==> config.mk <==
export PLATFORM = ihp-sg13g2
export DESIGN_NAME = pipeline_loop
export DESIGN_NICKNAME = d
export VERILOG_FILES = /design/src/rtl/pipeline_loop_pkg.sv /design/src/rtl/loop_counter.sv /design/src/rtl/pipeline_loop.sv
export SDC_FILE = /design/constraint.sdc
export NUM_CORES = 1
export LEC_CHECK = 0
export CORE_AREA = 18 18 339 342
export DETAILED_ROUTE_END_ITERATION = 7
export DIE_AREA = 0 0 357 360
export DONT_BUFFER_PORTS = 1
export PLACE_DENSITY = 0.47
export SLEW_MARGIN = 20
export SYNTH_ARGS = -nofsm -noshare
export SYNTH_HDL_FRONTEND = slang
export SYNTH_SLANG_ARGS = --single-unit
==> constraint.sdc <==
create_clock -name clk -period 2.3 [get_ports clk]
set_clock_uncertainty 0.15 [all_clocks]
set_input_delay 0.345 -clock clk [delete_from_list [all_inputs] [get_ports clk]]
set_output_delay 0.345 -clock clk [all_outputs]
set_load 0.005 [all_outputs]
==> src/rtl/pipeline_loop_pkg.sv <==
// Shared types and width helpers for the iterative loop controller family.
package pipeline_loop_pkg;

    typedef enum logic [1:0] {
        IDLE   = 2'd0,
        ISSUE  = 2'd1,
        WAIT   = 2'd2,
        OUTPUT = 2'd3
    } loopState_e;

    // Bits needed to hold an iteration index 0..iter, never narrower than 1.
    function automatic int iterCountWidth(input int iter);
        return (iter < 1) ? 1 : $clog2(iter + 1);
    endfunction

endpackage

==> src/rtl/loop_counter.sv <==
// Iteration counter with synchronous clear, increment enable and last-iteration flag.
module loop_counter
    import pipeline_loop_pkg::*;
#(
    parameter int ITER = 256,
    parameter int CW   = iterCountWidth(ITER)
) (
    input  logic          clk,
    input  logic          rst,
    input  logic          clr_i,
    input  logic          inc_i,
    output logic [CW-1:0] count_o,
    output logic          last_o
);

    logic [CW-1:0] count_q;
    logic [CW-1:0] count_d;

    always_comb begin
        count_d = count_q;
        if (clr_i) begin
            count_d = '0;
        end else if (inc_i) begin
            count_d = count_q + CW'(1);
        end
    end

    always_ff @(posedge clk) begin
        if (rst) begin
            count_q <= '0;
        end else begin
            count_q <= count_d;
        end
    end

    assign count_o = count_q;
    assign last_o  = (count_q == CW'(ITER - 1));

endmodule

==> src/rtl/pipeline_loop.sv <==
// Loop controller: takes one job, circulates it ITER times through an external
// body datapath, then offers the result and pulses a completion flag.
module pipeline_loop
    import pipeline_loop_pkg::*;
#(
    parameter int DWIDTH = 256,
    parameter int ITER   = 256,
    parameter int CW     = iterCountWidth(ITER)
) (
    input  logic              clk,
    input  logic              rst,
    input  logic              i_valid,
    output logic              i_ready,
    input  logic [DWIDTH-1:0] i_data,
    output logic              o_body_valid,
    input  logic              i_body_ready,
    output logic [DWIDTH-1:0] o_body_data,
    output logic [CW-1:0]     o_iter,
    input  logic              i_body_valid,
    output logic              o_body_ready,
    input  logic [DWIDTH-1:0] i_body_data,
    output logic              o_valid,
    input  logic              o_ready,
    output logic [DWIDTH-1:0] o_data,
    output logic              o_complete
);

    loopState_e        state_q;
    logic [DWIDTH-1:0] data_q;
    logic              complete_q;
    logic [CW-1:0]     count;
    logic              lastIter;
    logic              cntClr;
    logic              cntInc;

    assign cntClr = (state_q == IDLE) && i_valid;
    assign cntInc = (state_q == WAIT) && i_body_valid && !lastIter;

    loop_counter #(
        .ITER (ITER),
        .CW   (CW)
    ) u_counter (
        .clk     (clk),
        .rst     (rst),
        .clr_i   (cntClr),
        .inc_i   (cntInc),
        .count_o (count),
        .last_o  (lastIter)
    );

    // Data register carries no reset: its contents are meaningless outside a job.
    always_ff @(posedge clk) begin
        if (rst) begin
            state_q    <= IDLE;
            complete_q <= 1'b0;
        end else begin
            complete_q <= 1'b0;
            case (state_q)
                IDLE: begin
                    if (i_valid) begin
                        data_q  <= i_data;
                        state_q <= ISSUE;
                    end
                end
                ISSUE: begin
                    if (i_body_ready) begin
                        state_q <= WAIT;
                    end
                end
                WAIT: begin
                    if (i_body_valid) begin
                        data_q  <= i_body_data;
                        state_q <= lastIter ? OUTPUT : ISSUE;
                    end
                end
                OUTPUT: begin
                    if (o_ready) begin
                        state_q    <= IDLE;
                        complete_q <= 1'b1;
                    end
                end
                default: state_q <= IDLE;
            endcase
        end
    end

    assign i_ready      = (state_q == IDLE);
    assign o_body_valid = (state_q == ISSUE);
    assign o_body_data  = data_q;
    assign o_iter       = count;
    assign o_body_ready = (state_q == WAIT);
    assign o_valid      = (state_q == OUTPUT);
    assign o_data       = data_q;
    assign o_complete   = complete_q;

endmodule

# == After elaboration in Yosys (flattened, before gate mapping) ==
# Cells that the tools add are included.
# op_classes
add_sub_neg,1
n_eq_ne,8
muxes,10
bitwise,2
reduce_logical,10
# op_table
op,count
2-to-1 mux 256 bit,2
case mux 256 bit (2 select lines),1
2-to-1 mux 2 bit,5
"adder 9 x 1 -> 9 bit, second input constant",1
"equality test 9 x 8 -> 1 bit, second input constant",1
case mux 2 bit (4 select lines),1
AND reduction 4 bit,2
"equality test 2 bit, second input constant",2
"inequality test 2 x 1 -> 1 bit, second input constant",2
"inequality test 2 bit, second input constant",2
OR reduction 2 bit,2
logical AND 1 bit,3
"equality test 2 x 1 -> 1 bit, second input constant",1
logical NOT 2 bit,1
NOT 1 bit,2
nonzero test 2 bit,1
logical NOT 1 bit,1
2-to-1 mux 1 bit,1
# totals
regBits,268
inputBits,518
out_inout_bits,526
wordCells,35

# == Longest topological paths before layout ==
# Gate-level depths: netlist (run 1).
# depth
ltp_word,4
depth_mapped,10
mapped_depth_nobuf,5

# == Modules after synthesis ==
# A second synthesis (run 1) with hierarchy kept.
# unflattened
cells_unflattened,1159
area_unflattened_um2,26789.6
# modules_own_cells
mod,n_inst,cells_each,area_per_inst_um2,seq_area_each_um2
pipeline_loop,1,1111,25958.6,12688.1
loop_counter,1,48,831.0,440.9

# == Worst setup path before layout (run 1) ==
# Ideal clock, no wire load.
# synth_timing
path_type,input-to-reg
start,in rst
end,"reg data_q[164], in the netlist o_body_data[164]"
setup_time_ns,0.127
t_arrival_ns,0.945
required_ns,2.023
slack_ns,1.077
path_stages,7
n_path_buf,4
path_cell_list,buf_1 > nor2_1 > nand2_1 > buf_8 > buf_4 > buf_2 > o21ai_1
# synth_via
elab_chain_cells,2
# synth_rtl
element,line_no,source
start: declaration,pipeline_loop.sv:11,"input logic rst,"
NOT 1 bit (no line),n/a,
AND reduction 4 bit (no line),n/a,
end signal: assignment,pipeline_loop.sv:61,data_q <= i_data;
end signal: assignment,pipeline_loop.sv:72,data_q <= i_body_data;
end: declaration,pipeline_loop.sv:29,logic [DWIDTH-1:0] data_q;
# Every way passes these cells.
# A chain may end at the register's enable or synchronous reset.

# == Worst setup path after layout (run 1) ==
# layout_timing
start,reg state_q[0]
end,"reg data_q[129], in the netlist o_body_data[129]"
# layout_via
elab_chain_cells,3
word_cells_on_any_way,7
classes_between,eq/ne: 3; mux: 1; reduce/logical: 3
# layout_rtl
element,line_no,source
start: declaration,pipeline_loop.sv:28,loopState_e state_q;
start signal: assignment,pipeline_loop.sv:73,state_q <= lastIter ? OUTPUT : ISSUE;
equality test 2 bit or logical NOT 2 bit (tied branches),pipeline_loop.sv:58,case (state_q)
inequality test 2 bit (no line) or nonzero test 2 bit (tied branches),n/a,
AND reduction 4 bit (no line),n/a,
# Parallel ways exist; a longest one is shown, timed or not.

==> results of run 1 <==
[cell type report]
cell class | instances | area, um2 | share of cell area
Inverter | 5 | 32.7 | 0.00114
Clock inverter | 1 | 10.9 | 0.000381
Multi-Input combinational cell | 1081 | 9370 | 0.328
Tie cell | 268 | 1950 | 0.0681
Sequential cell | 268 | 13100 | 0.459
Clock buffer | 49 | 2220 | 0.0778
Timing Repair Buffer | 202 | 1870 | 0.0654
[critical path: cells and delay by family (launching register included)]
family                 cells  cell delay, ns
AND/OR/NAND/NOR            1            0.12
flip-flops                 1            0.19
AO/OA/AOI/OAI              2            0.20
buffers and inverters      5            1.06
[power groups by stage]
| stage | clock network [mW] | registers, mW | logic [mW] |
|---|---|---|---|
| after global placement | 0 | 8.91 | 1.02 |
| after floorplan | 0 | 8.01 | 1.30 |
| after detailed placement | 0 | 8.91 | 1.04 |
| after CTS | 4.68 | 8.87 | 1.07 |
| after global routing | 4.86 | 8.97 | 1.24 |
| final | 4.60 | 8.78 | 1.07 |
[placed cells by master (no fill, tap or decap)]
| cell | n |
|---|---|
| dfrbpq_1 | 268 |
| nand4_1 | 2 |
| nand3_1 | 3 |
| inv_1 | 4 |
| tiehi | 268 |
| and2_1 | 261 |
| buf_4 | 4 |
| a21oi_1 | 266 |
| o21ai_1 | 262 |
| nand3b_1 | 1 |
| nor3_1 | 8 |
| nand2b_1 | 2 |
| nand2_1 | 259 |
| buf_16 | 50 |
| buf_8 | 8 |
| dlygate4sd3_1 | 21 |
| mux2_1 | 1 |
| nor2_1 | 6 |
| and3_1 | 2 |
| buf_2 | 8 |
| and4_1 | 1 |
| a221oi_1 | 1 |
| nor2b_1 | 4 |
| buf_1 | 160 |
| inv_4 | 2 |
| nor2_2 | 1 |
| a21o_1 | 1 |
[timing repair]
item,in CTS,in global routing
hold endpoints to repair,22,0
hold buffers,21,0
setup buffers,0,0
resized for setup,0,0
[per-layer routing]
metal | wire [um] | global-route usage | part of all wire
Metal2 | 37400 | 0.173 | 0.42
Metal3 | 45700 | 0.157 | 0.51
Metal4 | 5530 | 0.0169 | 0.062
Metal5 | 520 | 0.00175 | 0.0058
[flip-flops by register name (all words and copies together), names as in the netlist]
name / flops
o_body_data: 256
u_counter.count_o: 9
state_q: 2
o_complete: 1
[Yosys cell counts]
library cell	instances
nor2b_1	4
and2_1	261
buf_4	3
nor2_2	1
dfrbpq_1	268
a21oi_1	266
nand4_1	2
a221oi_1	1
tiehi	1
buf_8	27
and3_1	2
buf_16	3
nor3_1	8
nand2b_1	2
and4_1	1
mux2_1	1
buf_2	79
nand2_1	259
nand3b_1	1
nor2_1	6
o21ai_1	262
a21o_1	1
buf_1	264
nand3_1	3
inv_4	1
inv_1	4
[final timing paths]
check | from | endpoint | slack (ns) | cells after the start
max | state_q[0] | o_body_data[129] | 0.43 | 8
min | i_data[110] | o_body_data[110] | 0.07 | 2
max reg2reg | state_q[0] | o_body_data[129] | 0.43 | 8
min reg2reg | o_body_data[138] | o_body_data[138] | 0.17 | 2
[stage by stage]
stage               area [um2]  hold WS [ns]  setup WS (ns)  instances
finish                   28600        0.0668          0.435       1874
global route             28600       0.00295          0.237       1874
CTS                      28600      0.000186          0.396       1874
detailed placement       26000         0.166          0.409       1803
global placement         26000         0.165          0.441       1803
floorplan                27900         0.128           1.08       1998
[cell families (layout without fill, tap and decap cells)]
logic type,count (synthesis),count (layout)
simple gates,550,550
compound gates,530,530
buf+inv,381,257
other cells,1,268
mux,1,1
flops,268,268
==> reports/metrics.csv, run 1 <==
metric;value;unit
largest net degree at the start of global routing;9;
Clk pin slew, worst setup/hold paths;0.03;ns
max cap viols;0;
Die X;357;um
WS Path Type;register to register;
CTS Root Cell;buf_16;
Final Max Slew Viols;0;
Routed Antenna Nets;0;
Leak;4800;nW
final core occ;0.277;
Core Region;0.103;mm2
first drt pass iteration count;4;
via count;11523;
synthesis-to-layout area growth;9.97;%
setup repair after global routing missed its margin;false;
worst path cell trace;nand2b_1 -> buf_1 -> buf_1 -> buf_1 -> buf_1 -> buf_1 -> a21oi_1 -> o21ai_1;
Worst Path Arrival;1.86;ns
Net Sw Power;3.32;mW
clock group share of total power;0.318;
vias in the first global route;11538;
Final Hold Viols;0;
Yosys Warn Count;1;
compound-gate portion of the synthesized area;0.185;
Cells after Synth;1731;
Tap Count;0;
mux contribution to synthesized area;0.000698;
synthesized area;0.0260;mm2
TritonCTS Buffers;43;
register area share after synthesis;0.505;
CP startpoint kind;register;
crit end category;register;
fill count;6959;
gr usage total;0.0866;
post-synthesis simple-gate area fraction;0.174;
Synth area leader;dfrbpq_1;
I/O Buffers;0;
unique cell type count in the Yosys netlist;26;
GRT Residual Overflow;0;
layout cell share with drive strength beyond 1;0.0390;
Max clock buf depth;3;
Via density;6.15;
CP max stage delay;0.24;ns
detailed-route wire length per cell;47.6;um
# diodes;0;
Comb pwr share;0.074;
Most common cell on crit path;buf_1;
status;completed;
Power Density;506;mW/mm2
Setup TNS;0;ns
Die H;360;um
CP required;2.29;ns
starting density of the core;0.252;
Seq cells post-synth;268;
max_slew headroom;0.886;
post-layout min period;1.87;ns
worst vdd ir;6960;uV
Clock Latency Late Sink;0.27;ns
# DRC;0;
initial antenna violation count;1;
Iteration-0 DRC Markers;636;
Std-Cell Rows;85;
Internal;11.1;mW
worst-path maximum fanout;8;
RePlAce Congestion;0.715;
first-pass GRT wire length;117000;um
worst hold path class;input port to register;
final wirelength;89100;um
synth top area cells;dfrbpq_1, a21oi_1, o21ai_1;
H-tree Lvls;3;
final setup violating endpoints;0;
total power;14.5;mW
Sw Ratio;0.230;
top-level port count;1044;
Max Fclk;0.536;GHz
Total Nets Final;2387;
post-synthesis xor/xnor area fraction;0;
critical path's slowest cell;buf_1;
measured slew at the worst slew-check pin;0.285;ns
final worst path period share;0.811;
TritonCTS clock tree;done;
Synth top area share;0.505;
TritonCTS sink count;268;
max-fanout violation count;0;
register share of total power;0.607;
largest family of logic cells by synthesized area;compound AO/OA/AOI/OAI gates;
Die Area;0.129;mm2
Mapped Avg Cell Area;15.0;um2
Detailed Place HPWL;78100;um
No activity file was read; power rests on OpenSTA's default activity.
==> inputs of run 2 (changes only) <==
--- a/config.mk
+++ b/config.mk
@@ -9,7 +9,7 @@
 export DETAILED_ROUTE_END_ITERATION = 7
 export DIE_AREA = 0 0 357 360
 export DONT_BUFFER_PORTS = 1
-export PLACE_DENSITY = 0.47
+export PLACE_DENSITY = 0.48
 export SLEW_MARGIN = 20
 export SYNTH_ARGS = -nofsm -noshare
 export SYNTH_HDL_FRONTEND = slang
==> constraint.sdc (replaced) <==
create_clock -name clk -period 1.7 [get_ports clk]
set_clock_uncertainty 0.15 [all_clocks]
set_input_delay 0.255 -clock clk [delete_from_list [all_inputs] [get_ports clk]]
set_output_delay 0.255 -clock clk [all_outputs]
set_load 0.005 [all_outputs]
==> reports/metrics.csv, run 2 (synthesis gave the netlist of run 1 again) <==
metric;value;unit
worst hold path class;input port to register;
Clock Latency Late Sink;0.28;ns
# diodes;0;
WS Path Type;register to register;
first drt pass iteration count;5;
max_slew headroom;0.882;
Power Density;564;mW/mm2
TritonCTS sink count;268;
DR top layer;Metal5;
status;completed;
TritonCTS Buffers;43;
Die Area;0.129;mm2
GRT Residual Overflow;0;
# DRC;0;
Clk pin slew, worst setup/hold paths;0.02;ns
Die X;357;um
H-tree Lvls;3;
detailed-route wire length per cell;41.9;um
max reg flops;256;
starting density of the core;0.252;
post-layout min period;1.62;ns
I/O Buffers;0;
wl on Metal2;41400;um
gr usage total;0.0932;
measured slew at the worst slew-check pin;0.296;ns
Total Nets Final;2830;
Worst Path Arrival;1.62;ns
worst path cell trace;nand2b_2 -> inv_4 -> buf_8 -> buf_16 -> buf_16 -> buf_16 -> and2_1 -> a21oi_1 -> dlygate4sd3_1 -> o21ai_1;
DR WL Metal3;47800;um
largest net degree at the start of global routing;9;
total power;20.3;mW
critical path's slowest cell;dlygate4sd3_1;
Hold Worst Slack;0.0316;ns
Iteration-0 DRC Markers;896;
vias in the first global route;13823;
top-level port count;1044;
Routed Antenna Nets;0;
via count;13959;
final wirelength;97100;um
Leak;4530;nW
Via density;6.02;
CP max stage delay;0.40;ns
Max Fclk;0.617;GHz
final core occ;0.350;
Std-Cell Rows;85;
Core Region;0.103;mm2
most common cell after layout, fill and taps aside;dlygate4sd3_1;
first-pass GRT wire length;129000;um
CP required;1.70;ns
RePlAce Congestion;0.746;
worst-path maximum fanout;8;
max-fanout violation count;0;
most frequent cells in the layout;dlygate4sd3_1, dfrbpq_1, tiehi, a21oi_1, o21ai_1;
TritonCTS clock tree;done;
Final Max Slew Viols;0;
Most common cell on crit path;buf_16;
worst vdd ir;7590;uV
CP startpoint kind;register;
CTS Root Cell;buf_16;
final setup violating endpoints;0;
crit end category;register;
Detailed Place HPWL;77500;um
initial antenna violation count;2;
synthesis-to-layout area growth;38.6;%
layout cell share with drive strength beyond 1;0.0621;
Setup TNS;0;ns
Max clock buf depth;3;
DR WL Metal4;7320;um
Die H;360;um
Tap Count;0;
Final Hold Viols;0;
final worst path period share;0.954;
max cap viols;0;
-- run 2: cell count changes in the layout (fill, tap and decap cells not counted), moves of 3 or more --
cell | before | now
buf_1 | 160 | 146
buf_2 | 8 | 43
buf_4 | 4 | 7
buf_8 | 8 | 34
dlygate4sd3_1 | 21 | 409
buf_16 | 50 | 55
-- run 2: worst max-delay path, delay by kind of cell (launching register included) --
kind / cells / cell delay [ns]
AO/OA/AOI/OAI: 2 / 0.12
buffers and inverters: 6 / 0.80
flip-flops: 1 / 0.18
AND/OR/NAND/NOR: 2 / 0.24
-- run 2: report_power, final --
| part | switching (mW) | total (mW) | internal, mW |
|---|---|---|---|
| sequential | 1.57 | 11.9 | 10.3 |
| combinational | 1.04 | 2.22 | 1.18 |
| clock | 2.04 | 6.24 | 4.19 |
-- run 2: cell type report --
cell class / count / area (um2)
Clock buffer: 49 / 2220
Multi-Input combinational cell: 1081 / 9380
Tie cell: 268 / 1950
Sequential cell: 268 / 13100
Fill cell: 6366 / 67000
Timing Repair Buffer: 645 / 9300
Clock inverter: 1 / 10.9
Inverter: 5 / 32.7
-- run 2: stage by stage --
stage / std cells / worst slack (ns) / instance area, um2
final: 2317 / 0.0789 / 36000
after global placement: 1850 / 0.118 / 27000
after global routing: 2317 / -0.0100 / 36000
after CTS: 2288 / 0.00942 / 35500
after detailed placement: 1856 / -0.194 / 27000
after floorplan: 1998 / 0.567 / 27900
-- run 2: worst paths after layout --
kind,from,to,slack (ns),cells past startpoint
worst max-delay path,state_q[0],o_body_data[146],0.08,10
worst min-delay path,i_body_data[164],o_body_data[164],0.03,3
worst min register to register,o_body_data[130],o_body_data[130],0.17,2
worst max register to register,state_q[0],o_body_data[146],0.08,10
-- run 2: timing repair --
item,4_1_cts,5_1_grt
gates resized for setup,4,15
hold buffers,382,27
endpoints found under the hold margin,264,27
endpoints found under the setup margin,23,69
setup buffers,0,2
-- run 2: per-layer routing --
metal | up-vias | GRT usage
Metal5 | - | 0.00125
Metal4 | 38 | 0.0216
Metal3 | 656 | 0.162
Metal2 | 6665 | 0.192
Metal1 | 6600 | -
==> inputs of run 3 (changes only) <==
--- a/config.mk
+++ b/config.mk
@@ -5,12 +5,13 @@
 export SDC_FILE = /design/constraint.sdc
 export NUM_CORES = 1
 export LEC_CHECK = 0
-export CORE_AREA = 18 18 339 342
+export ABC_AREA = 1
+export CORE_AREA = 18 18 341 344
 export DETAILED_ROUTE_END_ITERATION = 7
-export DIE_AREA = 0 0 357 360
+export DIE_AREA = 0 0 359 362
 export DONT_BUFFER_PORTS = 1
 export PLACE_DENSITY = 0.48
-export SLEW_MARGIN = 20
+export SLEW_MARGIN = 40
 export SYNTH_ARGS = -nofsm -noshare
 export SYNTH_HDL_FRONTEND = slang
 export SYNTH_SLANG_ARGS = --single-unit
==> reports/metrics.csv, run 3 <==
metric;value;unit
Die X;359;um
number of buffers and inverters on the critical path;7;
TritonCTS clock tree;done;
DR top layer;Metal5;
max-fanout violation count;0;
# DRC;0;
Most common cell on crit path;buf_2;
synthesized area;0.0263;mm2
unique cell type count in the Yosys netlist;24;
Std-Cell Rows;86;
WS Path Type;input port to register;
Worst Reg2Reg Path Length in Cells;8;
count leader, synth;o21ai_1;
status;completed;
Synth area leader;dfrbpq_1;
post-layout min period;1.63;ns
CP Depth;9;
Iteration-0 DRC Markers;909;
CP required;1.69;ns
fill count;6601;
Setup TNS;0;ns
GRT Residual Overflow;0;
Routed Antenna Nets;0;
vias in the first global route;13293;
FF-to-FF Start;state_q[1];
top-level port count;1044;
Cells after Synth;1746;
worst hold path class;input port to register;
Detailed Place HPWL;67900;um
initial antenna violation count;0;
most common cell after layout, fill and taps aside;o21ai_1;
Max Fclk;0.615;GHz
final wirelength;87800;um
Power Density;817;mW/mm2
crit end category;register;
largest net degree at the start of global routing;9;
Die H;362;um
Reg-to-Reg End;o_body_data[187];
Yosys Warn Count;1;
Max clock buf depth;3;
CP startpoint kind;input port;
DR WL Metal4;6390;um
I/O Buffers;0;
Tap Count;0;
TritonCTS Buffers;43;
Core Region;0.105;mm2
max reg flops;256;
RePlAce Congestion;0.707;
final core occ;0.333;
via count;13607;
top cells by count, synth;o21ai_1, buf_1, nand2_1;
H-tree Lvls;3;
Worst Path Arrival;1.62;ns
hold depth;3;
Register Area;0.0131;mm2
Total Nets Final;2801;
detailed-route wire length per cell;38.4;um
max cap viols;0;
Leak;4670;nW
Hold Path End;o_body_data[16];
layout cell share with drive strength beyond 1;0.0481;
measured slew at the worst slew-check pin;0.310;ns
Synth top area share;0.499;
total power;28.5;mW
Die Area;0.130;mm2
TritonCTS sink count;268;
starting density of the core;0.251;
synthesis-to-layout area growth;32.4;%
gr usage total;0.0831;
Synth Flop Type;dfrbpq_1;
reg2reg setup slack;0.09;ns
footprint of the multi-input gates;0.00946;mm2
Seq cells post-synth;268;
final setup violating endpoints;0;
Clock Latency Late Sink;0.28;ns
worst vdd ir;11100;uV
final worst path period share;0.957;
synth top area cells;dfrbpq_1, o21ai_1, nand2b_1;
Top delay family on crit path;buffers and inverters;
# diodes;0;
register area share after synthesis;0.499;
DR WL Metal3;42600;um
first drt pass iteration count;4;
first-pass GRT wire length;118000;um
critical path's slowest cell;dlygate4sd3_1;
Final Max Slew Viols;0;
most frequent cells in the layout;o21ai_1, dlygate4sd3_1, nand2_1, tiehi, dfrbpq_1;
max_slew headroom;0.877;
Clk pin slew, worst setup/hold paths;0.03;ns
worst path cell trace;dlygate4sd3_1 -> inv_1 -> nand3_1 -> buf_8 -> buf_4 -> buf_2 -> buf_2 -> buf_1 -> o21ai_1;
CP max stage delay;0.43;ns
wl on Metal2;38700;um
Final Hold Viols;0;
worst-path maximum fanout;8;
Mapped Avg Cell Area;15.1;um2
Via density;5.95;
hold path start;i_body_data[16];
CTS Root Cell;buf_16;
-- run 3: cell types whose count changed in the layout (fill, tap and decap cells not counted), sizes merged, moves of 2 or more --
cell | previous run | this run
nand2 | 259 | 278
dlygate4sd3 | 409 | 380
inv | 6 | 13
nand2b | 2 | 256
o21ai | 262 | 512
nand3 | 3 | 9
xor2 | 0 | 2
and2 | 261 | 0
buf | 285 | 266
xnor2 | 0 | 4
and3 | 2 | 0
a21oi | 266 | 10
-- run 3: cell families (layout without fill, tap and decap cells) --
group,after synthesis,count (layout),share of synthesized area
AND/OR/NAND/NOR,564,564,0.176
flip-flops,268,268,0.499
other,1,268,0.000276
buffers and inverters,385,660,0.142
XOR/XNOR,6,6,0.00331
AO/OA/AOI/OAI,522,522,0.180
-- run 3: final cells by class --
type	count	area share
clock inverter	1	0.000312
sequential	268	0.377
tie	268	0.0558
timing repair buffer	598	0.230
clock buffer	49	0.0637
multi-input combinational	1092	0.271
inverter	12	0.00198
-- run 3: power breakdown --
| part | internal (mW) | total [mW] | switching [mW] |
|---|---|---|---|
| logic | 2.86 | 6.66 | 3.80 |
| clock network | 4.19 | 6.24 | 2.04 |
| registers | 12.7 | 15.6 | 2.95 |
-- run 3: tightest hold or removal path, delay by kind of cell --
kind               cells  cell delay, ns
AOI/OAI and AO/OA      2            0.10
and+or+nand+nor        1            0.07
-- run 3: per-layer routing --
layer   track usage  vias up
Metal5            0        -
Metal1            -     6536
Metal2        0.179     6368
Metal3        0.143      677
Metal4       0.0145       26
-- run 3: worst max path at each step --
stage                  from          endpoint  slack (ns)
3_3_place_gp   i_body_valid   o_body_data[15]         0.1
2_1_floorplan    state_q[1]  o_body_data[100]        0.56
5_1_grt          state_q[1]   o_body_data[63]      -0.002
3_5_place_dp     state_q[0]   o_body_data[63]       -0.27
6_report                rst   o_body_data[60]        0.07
4_1_cts          state_q[0]   o_body_data[63]      0.0005
-- run 3: stage by stage --
| stage | hold slack (ns) | instances | cell area, um2 | setup slack (ns) |
|---|---|---|---|---|
| 3_5_place_dp | 0.171 | 1856 | 26300 | -0.274 |
| 6_report | 0.0370 | 2288 | 34900 | 0.0736 |
| 5_1_grt | 0.00422 | 2288 | 34900 | -0.00226 |
| 4_1_cts | -0.00624 | 2289 | 34800 | 0.000546 |
| 2_1_floorplan | 0.132 | 2013 | 28300 | 0.561 |
| 3_3_place_gp | 0.166 | 1853 | 26300 | 0.0966 |
-- run 3: timing repair --
action	in CTS	in global routing
pin swaps	1	1
hold endpoints to repair	221	0
setup buffers	1	0
gates cloned	0	0
setup endpoints to repair	106	84
hold buffers	382	0
gates resized for setup	6	23
